### src/rtl/button_event_decoder.sv
// Classifies debounced button gestures into SHORT / LONG / DOUBLE events on a valid/ready output.
// Optional macro AUTO_REPEAT_EN adds periodic REPEAT events while a LONG press is held.
module button_event_decoder #(
  parameter int LONG_CYCLES   = 16,
  parameter int DCLICK_CYCLES = 8,
  parameter int REPEAT_CYCLES = 12
) (
  input  logic       clk,
  input  logic       rst,
  input  logic       clean_in,
  output logic       evt_valid,
  output logic [1:0] evt_code,
  input  logic       evt_ready,
  output logic       evt_overflow,
  output logic       busy
);

  localparam int MAX_AB = (LONG_CYCLES > DCLICK_CYCLES) ? LONG_CYCLES : DCLICK_CYCLES;
  localparam int MAX_CNT = (MAX_AB > REPEAT_CYCLES) ? MAX_AB : REPEAT_CYCLES;
  localparam int CW = $clog2(MAX_CNT + 1);

  localparam logic [1:0] CODE_REPEAT = 2'b00;
  localparam logic [1:0] CODE_SHORT  = 2'b01;
  localparam logic [1:0] CODE_LONG   = 2'b10;
  localparam logic [1:0] CODE_DOUBLE = 2'b11;

  localparam logic [CW-1:0] LONG_LAST   = CW'(LONG_CYCLES - 1);
  localparam logic [CW-1:0] DCLICK_LAST = CW'(DCLICK_CYCLES - 1);

  typedef enum logic [2:0] {
    IDLE,
    PRESSED,
    WAIT_SECOND,
    SECOND_PRESSED,
    LONG_HELD
  } state_t;

  state_t        state, state_next;
  logic [CW-1:0] cnt, cnt_next;
  logic          emit;
  logic [1:0]    emit_code;

  always_ff @(posedge clk) begin
    if (rst) begin
      state <= IDLE;
      cnt   <= '0;
    end else begin
      state <= state_next;
      cnt   <= cnt_next;
    end
  end

  always_comb begin
    state_next = state;
    cnt_next   = cnt;
    emit       = 1'b0;
    emit_code  = CODE_REPEAT;
    unique case (state)
      IDLE: begin
        if (clean_in) begin
          state_next = PRESSED;
          cnt_next   = CW'(1);
        end
      end
      PRESSED: begin
        if (clean_in) begin
          if (cnt == LONG_LAST) begin
            emit       = 1'b1;
            emit_code  = CODE_LONG;
            state_next = LONG_HELD;
            cnt_next   = '0;
          end else begin
            cnt_next = cnt + CW'(1);
          end
        end else begin
          state_next = WAIT_SECOND;
          cnt_next   = CW'(1);
        end
      end
      WAIT_SECOND: begin
        if (clean_in) begin
          state_next = SECOND_PRESSED;
        end else if (cnt == DCLICK_LAST) begin
          emit       = 1'b1;
          emit_code  = CODE_SHORT;
          state_next = IDLE;
          cnt_next   = '0;
        end else begin
          cnt_next = cnt + CW'(1);
        end
      end
      SECOND_PRESSED: begin
        // The second press is never timed, so it can be held indefinitely.
        if (!clean_in) begin
          emit       = 1'b1;
          emit_code  = CODE_DOUBLE;
          state_next = IDLE;
          cnt_next   = '0;
        end
      end
      LONG_HELD: begin
        if (!clean_in) begin
          state_next = IDLE;
          cnt_next   = '0;
        end
`ifdef AUTO_REPEAT_EN
        else if (cnt == CW'(REPEAT_CYCLES - 1)) begin
          emit      = 1'b1;
          emit_code = CODE_REPEAT;
          cnt_next  = '0;
        end else begin
          cnt_next = cnt + CW'(1);
        end
`endif
      end
      default: begin
        state_next = IDLE;
        cnt_next   = '0;
      end
    endcase
  end

  // Output slot: a new event loads only if the slot is empty or being drained this edge.
  always_ff @(posedge clk) begin
    if (rst) begin
      evt_valid    <= 1'b0;
      evt_code     <= 2'b00;
      evt_overflow <= 1'b0;
      busy         <= 1'b0;
    end else begin
      busy <= (state_next != IDLE);
      if (emit) begin
        if (!evt_valid || evt_ready) begin
          evt_valid <= 1'b1;
          evt_code  <= emit_code;
        end else begin
          evt_overflow <= 1'b1;
        end
      end else if (evt_valid && evt_ready) begin
        evt_valid <= 1'b0;
      end
    end
  end

endmodule
### config.mk
export PLATFORM = ihp-sg13g2
export DESIGN_NAME = button_event_decoder
export DESIGN_NICKNAME = d
export VERILOG_FILES = /design/src/rtl/button_event_decoder.sv
export SDC_FILE = /design/constraint.sdc
export NUM_CORES = 1
export LEC_CHECK = 0
export ABC_AREA = 1
export BUFFER_PORTS_ARGS = -buffer_cell sg13g2_buf_2
export CAP_MARGIN = 20
export CORE_AREA = 25 25 88 91
export CTS_CLUSTER_SIZE = 6
export DETAILED_ROUTE_END_ITERATION = 6
export DIE_AREA = 0 0 113 116
export MAX_ROUTING_LAYER = Metal4
export PLACE_DENSITY = 0.48
export REMOVE_ABC_BUFFERS = 1
export SLEW_MARGIN = 20
export SYNTH_ARGS = -nofsm -noshare
export SYNTH_HDL_FRONTEND = slang
export SYNTH_SLANG_ARGS = --single-unit
export TNS_END_PERCENT = 10
### constraint.sdc
create_clock -name clk -period 1 [get_ports clk]
set_input_delay 0.3 -clock clk [delete_from_list [all_inputs] [get_ports clk]]
set_output_delay 0.3 -clock clk [all_outputs]
set_load 0.05 [all_outputs]
==> reports/qor.txt, run 1 <==
Status - finished clean
Clk pwr share - 17.3%
# setup viols final - 0
Hold path cells - 2
Final Max Tran Viols - 0
Hold_ws - 0.297 ns
Diode count - 0
Switch Pwr - 0.182 mW
Routability cong. - 0.602
Die Ht - 116 um
Max-fanout violation count - 0
Initial core utilization - 32.7%
Req. time, crit path - 1.08 ns
Int Power - 0.818 mW
Critical-path cell list - nand2_2 > inv_2 > o21ai_1 > nand2_2 > o21ai_1 > nand2b_1 > nand2_1
Max Fclk - 1.01 GHz
Ys Warns - 1
FF+latch count, synth - 13
Post-DP Area - 1570 sq um
Die area - 13100 sq um
PwrDens - 609 nW/um^2
Critical Path Stages - 7
Largest net degree at the start of global routing - 8
Routed via count - 665
Crit path max fanout - 5
WS Path Type - reg2reg
CP max stage cell - dfrbpq_2
Place WS - -0.104 ns
Final TNS setup - 0 ns
Dpl cells - 129
Finished Cell Area - 1640 sq um
Initial antenna violation count - 0
Syn Area/Cell - 13.8 sq um
Final period utilization - 99.5%
H-tree lvl count - 1
Area contributors post-synth - dfrbpq_1, nand2_1, nor2_1
Worst skew pair latency - 0.18 ns
Leading area contributor after synthesis - dfrbpq_1
Worst slew margin - 92.5%
Share of the synthesized area in the top cell type - 48.5%
Reg clk slew, reported paths - 0.08 ns
Root Buffer - buf_2
Final setup margin - 0.00532 ns
RSZ-0062 raised after global routing - true
Leak Pwr - 148 nW
Max incr delay on CP - 0.23 ns
Maxcap violations - 0
Critical path arrival - 1.07 ns
Sequential area share after synthesis - 48.5%
Layout Skew - 0.00673 ns
Worst-margin pin slew - 0.189 ns
Cell area after synthesis - 1310 sq um
FF-to-FF path depth - 7
I/O Buffers - 8
Total power draw - 1.00 mW
Sequential Power Share - 72.3%
Net Sw Frac - 18.2%
Share of post-route cells with drive strength above 1 - 22.1%
DRC Markers - 0
Num CTS Buffers - 3
Final instance count without filler cells - 136
Crit path max-delay family - compound AO/OA/AOI/OAI gates
Area growth, synth to finish - 25.2%
Maximum clock path buffer count - 2
Logic pwr share - 10.4%
Drt wl/cell - 16.8 um
HP Class - reg2reg
Syn Inst Count - 95
# IOs - 9
Fin util - 41.0%
Setup crit end kind - flop
Tmin final - 0.995 ns
Total GRT Usage - 3.67%
Vias per cell - 4.89
Total Nets Final - 141
Buf/Inv on CP - 1
Die Wd - 113 um
Final wirelength - 2280 um
Reg area - 640 sq um
Fill count - 281
Startpoint types - flop
Multi-input gate area in the final layout - 590 sq um
Final hold violations - 0
Clock sink total - 13
Vias in the first global route - 706
Total grt overflow - 0
Core footprint - 4010 sq um
N_taps - 0
CTS tree - built
TritonRoute pass-1 iters - 4
HPWL after DPL - 1800 um
Max rail drop VDD - 3.55 mV
DR iter-0 viols - 40
Netlist cell types - 20
FP Rows - 17
First-pass GRT wire length - 3810 um
Post-route ant nets - 0
tightest hold or removal path, delay by kind of cell, from the launching register on:
family | cells | cell delay (ns)
AO/OA/AOI/OAI | 1 | 0.04
AND/OR/NAND/NOR | 1 | 0.03
flip-flops | 1 | 0.20
layer usage:
layer / GRT usage (%) / routed length, um
Metal2: 5.87 / 1240
Metal5: - / 0
Metal3: 4.84 / 1040
Metal4: 0 / 10
path summary, 6_finish.rpt:
kind / from / end / slack [ns]
max reg2reg: state[2]$_SDFF_PP0_ / cnt[4]$_SDFFE_PP0P_ / 0.005
min: evt_overflow$_SDFFE_PP0P_ / evt_overflow$_SDFFE_PP0P_ / 0.30
min reg2reg: evt_overflow$_SDFFE_PP0P_ / evt_overflow$_SDFFE_PP0P_ / 0.30
max: state[2]$_SDFF_PP0_ / cnt[4]$_SDFFE_PP0P_ / 0.005
final cells by class:
cell class                 instances  share of cell area (%)
clock inverter                     1                   0.331
tie                               13                    5.75
sequential                        13                    39.0
timing repair buffer              25                    12.0
inverter                          14                    5.30
clock buffer                       3                    1.66
multi-input combinational         67                    35.9
kinds of logic after synthesis:
family                 count (synthesis)  share of synthesized area (%)
and+or+nand+nor                       53                           34.3
AOI/OAI and AO/OA                     14                           10.1
buffers and inverters                 14                           6.50
DFF                                   13                           48.5
other                                  1                          0.553
cells in the final DEF (no fill, tap or decap), drive strengths merged:
cell type and n:
nand2 23, a221oi 1, nand3 2, nand3b 1
nor3 4, dfrbpq 13, and2 2, nand2b 1
inv 15, nor2b 2, tiehi 13, nor2 17
nand4 1, a21oi 9, buf 28, o21ai 4
timing repair:
action,CTS,global route
setup buffers,0,3
gates resized for setup,0,5
endpoints found under the setup margin,0,9
hold buffers,0,0
Yosys cell counts (all sizes together):
cell and count:
nand2 23, nor2 17, inv 14, dfrbpq 13
a21oi 9, nor3 4, o21ai 4, and2 2
nand3 2, nor2b 2, a221oi 1, nand2b 1
nand3b 1, nand4 1, tiehi 1
registers in the layout, indices dropped and copies added (netlist names):
| name | flops |
|---|---|
| busy | 1 |
| cnt | 5 |
| evt_code | 2 |
| evt_overflow | 1 |
| evt_valid | 1 |
| state | 3 |
power by group through the flow:
stage	logic [mW]	registers, mW	clock network [mW]
2_1_floorplan	0.0541	0.747	0
3_3_place_gp	0.0999	0.738	0
3_5_place_dp	0.0996	0.738	0
4_1_cts	0.0998	0.721	0.184
5_1_grt	0.119	0.721	0.206
6_report	0.104	0.723	0.173
Power figures use the tool's default switching activity.
==> inputs of run 2 (changes only) <==
--- a/config.mk
+++ b/config.mk
@@ -6,14 +6,14 @@
 export NUM_CORES = 1
 export LEC_CHECK = 0
 export ABC_AREA = 1
-export BUFFER_PORTS_ARGS = -buffer_cell sg13g2_buf_2
 export CAP_MARGIN = 20
 export CORE_AREA = 25 25 88 91
 export CTS_CLUSTER_SIZE = 6
 export DETAILED_ROUTE_END_ITERATION = 6
 export DIE_AREA = 0 0 113 116
+export DONT_BUFFER_PORTS = 1
 export MAX_ROUTING_LAYER = Metal4
-export PLACE_DENSITY = 0.48
+export PLACE_DENSITY = 0.46
 export REMOVE_ABC_BUFFERS = 1
 export SLEW_MARGIN = 20
 export SYNTH_ARGS = -nofsm -noshare
==> reports/qor.txt, run 2 (synthesized netlist as in run 1, its figures left out) <==
WS Path Type - reg2reg
Top Registers - cnt (5), state (3), evt_code (2)
Share of post-route cells with drive strength above 1 - 17.2% (-4.8 points)
HP Class - in2reg
Num CTS Buffers - 3 (unchanged)
Clock sink total - 13 (unchanged)
Final Max Tran Viols - 0 (unchanged)
# setup viols final - 0 (unchanged)
Area growth, synth to finish - 16.2%
Die Wd - 113 um (unchanged)
Post-CTS Setup Inserts - 0 (unchanged)
Max rail drop VDD - 3.17 mV (-11%)
Largest register FFs - 5 (unchanged)
PwrDens - 645 nW/um^2 (+5.9%)
Tmin final - 0.948 ns (-0.0463 ns)
First-pass GRT wire length - 3510 um (-7.7%)
Hold_ws - 0.166 ns (-0.131 ns)
Total grt overflow - 0 (unchanged)
Most common cell after layout, fill and taps aside - nand2_1
Initial antenna violation count - 0 (unchanged)
Die Ht - 116 um (unchanged)
N_taps - 0 (unchanged)
R2r setup slk - 0.05 ns (+0.05 ns)
Startpoint types - flop
Worst-margin pin slew - 0.237 ns (+0.0484 ns)
Routed via count - 599 (-9.9%)
Most frequent cells in the layout - nand2_1, nor2_1, tiehi
Max-fanout violation count - 0 (unchanged)
Vias per cell - 4.91 (+0.41%)
Crit path max-delay family - simple AND/OR/NAND/NOR gates
Initial core utilization - 32.7% (unchanged)
Fill count - 274 (-2.5%)
Post-route ant nets - 0 (unchanged)
FP Rows - 17 (unchanged)
RSZ-0062 raised after global routing - true
Max incr delay on CP - 0.24 ns (about the same)
Status - finished clean
Largest net degree at the start of global routing - 9 (+1)
Diode count - 0 (unchanged)
Maximum clock path buffer count - 2 (unchanged)
# hold bufs at CTS - 0 (unchanged)
Worst slew margin - 90.5% (-1.9 points)
Fin util - 38.0% (-2.9 points)
DR iter-0 viols - 47 (+18%)
# IOs - 9 (unchanged)
Total Nets Final - 127 (-9.9%)
Worst skew pair latency - 0.18 ns (about the same)
H-tree lvl count - 1 (unchanged)
CTS tree - built
Reg area - 639 sq um (-0.28%)
Req. time, crit path - 1.06 ns (-0.02 ns)
DRC Markers - 0 (unchanged)
Multi-input gate area in the final layout - 590 sq um (unchanged)
Leak Pwr - 156 nW (+5.6%)
Total GRT Usage - 3.34% (-0.33 points)
Buf/Inv on CP - 2 (+1)
Critical-path cell list - inv_2 > nand2_1 > inv_1 > nand2_2 > nand2_2 > o21ai_1 > nand2b_1 > nand2_1
Max Fclk - 1.05 GHz (+4.9%)
Routability cong. - 0.603 (+0.30%)
Drt wl/cell - 17.2 um (+2.5%)
Largest Register - cnt
Layout Skew - 0.00823 ns (+0.00150 ns)
Critical path arrival - 1.01 ns (-0.06 ns)
Core footprint - 4010 sq um (unchanged)
Die area - 13100 sq um (unchanged)
Final period utilization - 94.8% (-4.6 points)
Vias in the first global route - 623 (-12%)
Crit path max fanout - 5 (unchanged)
TritonRoute pass-1 iters - 4 (unchanged)
Final hold violations - 0 (unchanged)
CP max stage cell - dfrbpq_2
Final wirelength - 2100 um (-8.0%)
Setup crit end kind - flop
HPWL after DPL - 1740 um (-3.6%)
Maxcap violations - 0 (unchanged)
Reg clk slew, reported paths - 0.08 ns (about the same)
Root Buffer - buf_2
I/O Buffers - 0 (-8)
-- run 2: changes by cell type in the layout (fill, tap and decap cells not counted) --
cell	before	now
buf_1	16	10
dfrbpq_1	11	12
buf_2	12	4
dfrbpq_2	2	1
-- run 2: path summary, 6_finish.rpt --
| check | startpoint | endpoint | cells past startpoint |
|---|---|---|---|
| min | rst | busy$_SDFF_PP0_ | 1 |
| max reg2reg | state[2]$_SDFF_PP0_ | cnt[4]$_SDFFE_PP0P_ | 8 |
| max | state[2]$_SDFF_PP0_ | cnt[4]$_SDFFE_PP0P_ | 8 |
| min reg2reg | cnt[1]$_SDFFE_PP0P_ | cnt[1]$_SDFFE_PP0P_ | 2 |
-- run 2: layer usage --
metal   vias up  wire [um]  global-route usage (%)
Metal1      350          -                       -
Metal2      245       1170                    5.84
Metal3        4        919                    4.00
Metal4        0         15                       0
Metal5        -          0                       -
-- run 2: cell type report --
cell class | instances | area share [%]
Clock buffer | 3 | 1.79
Clock inverter | 1 | 0.357
Inverter | 14 | 5.71
Multi-Input combinational cell | 67 | 38.7
Sequential cell | 13 | 41.9
Tie cell | 13 | 6.19
Timing Repair Buffer | 11 | 5.36
-- run 2: metrics by stage --
| stage | setup slack (ns) | instances | setup TNS (ns) | total power, mW | area (sq um) |
|---|---|---|---|---|---|
| after floorplan | 0.0942 | 107 | 0 | 0.801 | 1400 |
| after global placement | -0.00114 | 118 | -0.00114 | 0.826 | 1480 |
| after detailed placement | 0.000271 | 118 | 0 | 0.825 | 1480 |
| after CTS | 0.0278 | 122 | 0 | 0.993 | 1520 |
| after global routing | -0.0570 | 122 | -0.176 | 1.03 | 1520 |
| final | 0.0516 | 122 | 0 | 0.983 | 1520 |
-- run 2: repair_timing --
action                     CTS  global route
hold endpoints to repair     0             0
setup endpoints to repair    1             8
gates resized for setup      1             3
-- run 2: report_power, final --
group          total, mW  internal [mW]  switching [mW]
registers          0.731          0.716          0.0154
logic             0.0819         0.0305          0.0514
clock network      0.170         0.0634           0.106
total              0.983          0.810           0.173
-- run 2: worst register-to-register path: stages (launching register included) --
cell and delay, ns:
dfrbpq_2 0.24, inv_2 0.04, nand2_1 0.05, inv_1 0.05
nand2_2 0.04, nand2_2 0.08, o21ai_1 0.17, nand2b_1 0.11
nand2_1 0.04
==> inputs of run 3 (changes only) <==
==> constraint.sdc (replaced) <==
create_clock -name clk -period 1 [get_ports clk]
set_input_delay 0.1 -clock clk [delete_from_list [all_inputs] [get_ports clk]]
set_output_delay 0.1 -clock clk [all_outputs]
set_load 0.05 [all_outputs]
==> reports/qor.txt, run 3 (synthesized netlist as in run 1, its figures left out) <==
Total grt overflow - 0 (unchanged)
Die area - 13100 sq um (unchanged)
CTS tree - built
Area growth, synth to finish - 18.0%
Post-DP Area - 1460 sq um (-1.6%)
Reg clk slew, reported paths - 0.08 ns (about the same)
Leak Pwr - 155 nW (-0.67%)
Routability cong. - 0.601 (-0.38%)
Worst slew margin - 90.7% (+0.13 points)
I/O Buffers - 0 (unchanged)
# setup viols final - 0 (unchanged)
Fill count - 274 (unchanged)
Final hold violations - 0 (unchanged)
Worst skew pair latency - 0.17 ns (about the same)
# IOs - 9 (unchanged)
Vias in the first global route - 617 (-0.96%)
Most frequent cells in the layout - nand2_1, nor2_1, tiehi
Vias per cell - 5.02 (+2.3%)
Sequential Power Share - 73.9% (-0.5 points)
Largest Register - cnt
Reg area - 639 sq um (unchanged)
Crit path max fanout - 5 (unchanged)
Req. time, crit path - 1.07 ns (about the same)
DRC Markers - 0 (unchanged)
Die Wd - 113 um (unchanged)
Num CTS Buffers - 3 (unchanged)
TritonRoute pass-1 iters - 4 (unchanged)
Max rail drop VDD - 9.38 mV (+200%)
Most common cell after layout, fill and taps aside - nand2_1
Setup crit end kind - flop
Post-route ant nets - 0 (unchanged)
WS Path Type - reg2reg
Final TNS setup - 0 ns (unchanged)
RSZ-0062 raised after global routing - true
Clock sink total - 13 (unchanged)
Top Registers - cnt (5), state (3), evt_code (2)
Drt wl/cell - 17.6 um (+2.2%)
H-tree lvl count - 1 (unchanged)
Multi-input gate area in the final layout - 590 sq um (unchanged)
Initial antenna violation count - 0 (unchanged)
Critical path arrival - 1.03 ns (+0.02 ns)
Largest register FFs - 5 (unchanged)
Logic pwr share - 8.8% (+0.5 points)
Maxcap violations - 0 (unchanged)
Routed via count - 623 (+4.0%)
Tmin final - 0.965 ns (+0.0163 ns)
Status - finished clean
Total Nets Final - 129 (+1.6%)
Max Fclk - 1.04 GHz (-1.7%)
Final period utilization - 96.5% (+1.6 points)
HPWL after DPL - 1730 um (-0.58%)
Layout Skew - 0.000545 ns (-0.00768 ns)
Int Power - 0.811 mW (about the same)
Finished Cell Area - 1550 sq um (+1.5%)
Net Sw Frac - 17.8% (+0.21 points)
Max-fanout violation count - 0 (unchanged)
Core footprint - 4010 sq um (unchanged)
Root Buffer - buf_2
Initial core utilization - 32.7% (unchanged)
Diode count - 0 (unchanged)
DR iter-0 viols - 24 (-49%)
Share of post-route cells with drive strength above 1 - 16.9% (-0.28 points)
HP Class - in2reg
N_taps - 0 (unchanged)
FP Rows - 17 (unchanged)
Largest net degree at the start of global routing - 8 (-1)
Clk pwr share - 17.3% (about the same)
Worst-margin pin slew - 0.234 ns (-0.00317 ns)
Total GRT Usage - 3.33% (-0.011 points)
Maximum clock path buffer count - 2 (unchanged)
Switch Pwr - 0.176 mW (+1.5%)
PwrDens - 637 nW/um^2 (-1.2%)
Final Max Tran Viols - 0 (unchanged)
Die Ht - 116 um (unchanged)
Startpoint types - flop
Final wirelength - 2180 um (+3.9%)
First-pass GRT wire length - 3430 um (-2.2%)
-- run 3: cell type report --
cell class / instances / share of cell area (%)
Sequential cell: 13 / 41.3
Multi-Input combinational cell: 67 / 38.1
Timing Repair Buffer: 13 / 6.68
Tie cell: 13 / 6.10
Inverter: 14 / 5.74
Clock buffer: 3 / 1.76
Clock inverter: 1 / 0.352
-- run 3: path summary, 6_finish.rpt --
kind	slack, ns	startpoint	to	cells after the start
setup / recovery	0.04	state[2]$_SDFF_PP0_	cnt[4]$_SDFFE_PP0P_	7
hold / removal	0.04	rst	cnt[3]$_SDFFE_PP0P_	3
setup reg to reg	0.04	state[2]$_SDFF_PP0_	cnt[4]$_SDFFE_PP0P_	7
hold reg to reg	0.31	evt_code[0]$_SDFFE_PP0P_	evt_code[0]$_SDFFE_PP0P_	2
-- run 3: per-stage QoR --
stage | setup slack [ns] | total power [mW] | hold slack, ns | instances | util [%]
after floorplan | 0.151 | 0.801 | 0.153 | 107 | -
after global placement | 0.0241 | 0.821 | 0.158 | 115 | 36.3
after detailed placement | 0.0245 | 0.821 | 0.159 | 115 | 36.3
after CTS | 0.000834 | 0.992 | 0.0344 | 120 | 37.6
after global routing | -0.0461 | 1.02 | 0.0368 | 124 | 38.6
final | 0.0353 | 0.986 | 0.0371 | 124 | 38.6
-- run 3: critical path, stage by stage, from the launching register on --
cell	delay [ns]
dfrbpq_2	0.23
nand2_2	0.04
inv_2	0.03
o21ai_1	0.11
nand2_2	0.11
o21ai_1	0.19
nand2b_1	0.11
nand2_1	0.04
-- run 3: per-layer routing --
metal	routed length (um)	GRT usage (%)	part of all wire (%)
Metal5	0	-	0
Metal4	34	0	1.6
Metal3	955	3.95	44
Metal2	1190	5.87	55
-- run 3: what timing repair did --
action	CTS	global route
hold buffers	1	0
setup endpoints to repair	0	8
setup buffers	0	4
gates resized for setup	0	5
hold endpoints to repair	6	0
-- run 3: power by group through the flow --
stage / logic [mW] / registers, mW / clock network [mW]
final: 0.0868 / 0.729 / 0.171
after global routing: 0.100 / 0.727 / 0.198
after global placement: 0.0775 / 0.744 / 0
after detailed placement: 0.0766 / 0.744 / 0
after floorplan: 0.0541 / 0.747 / 0
after CTS: 0.0811 / 0.727 / 0.184
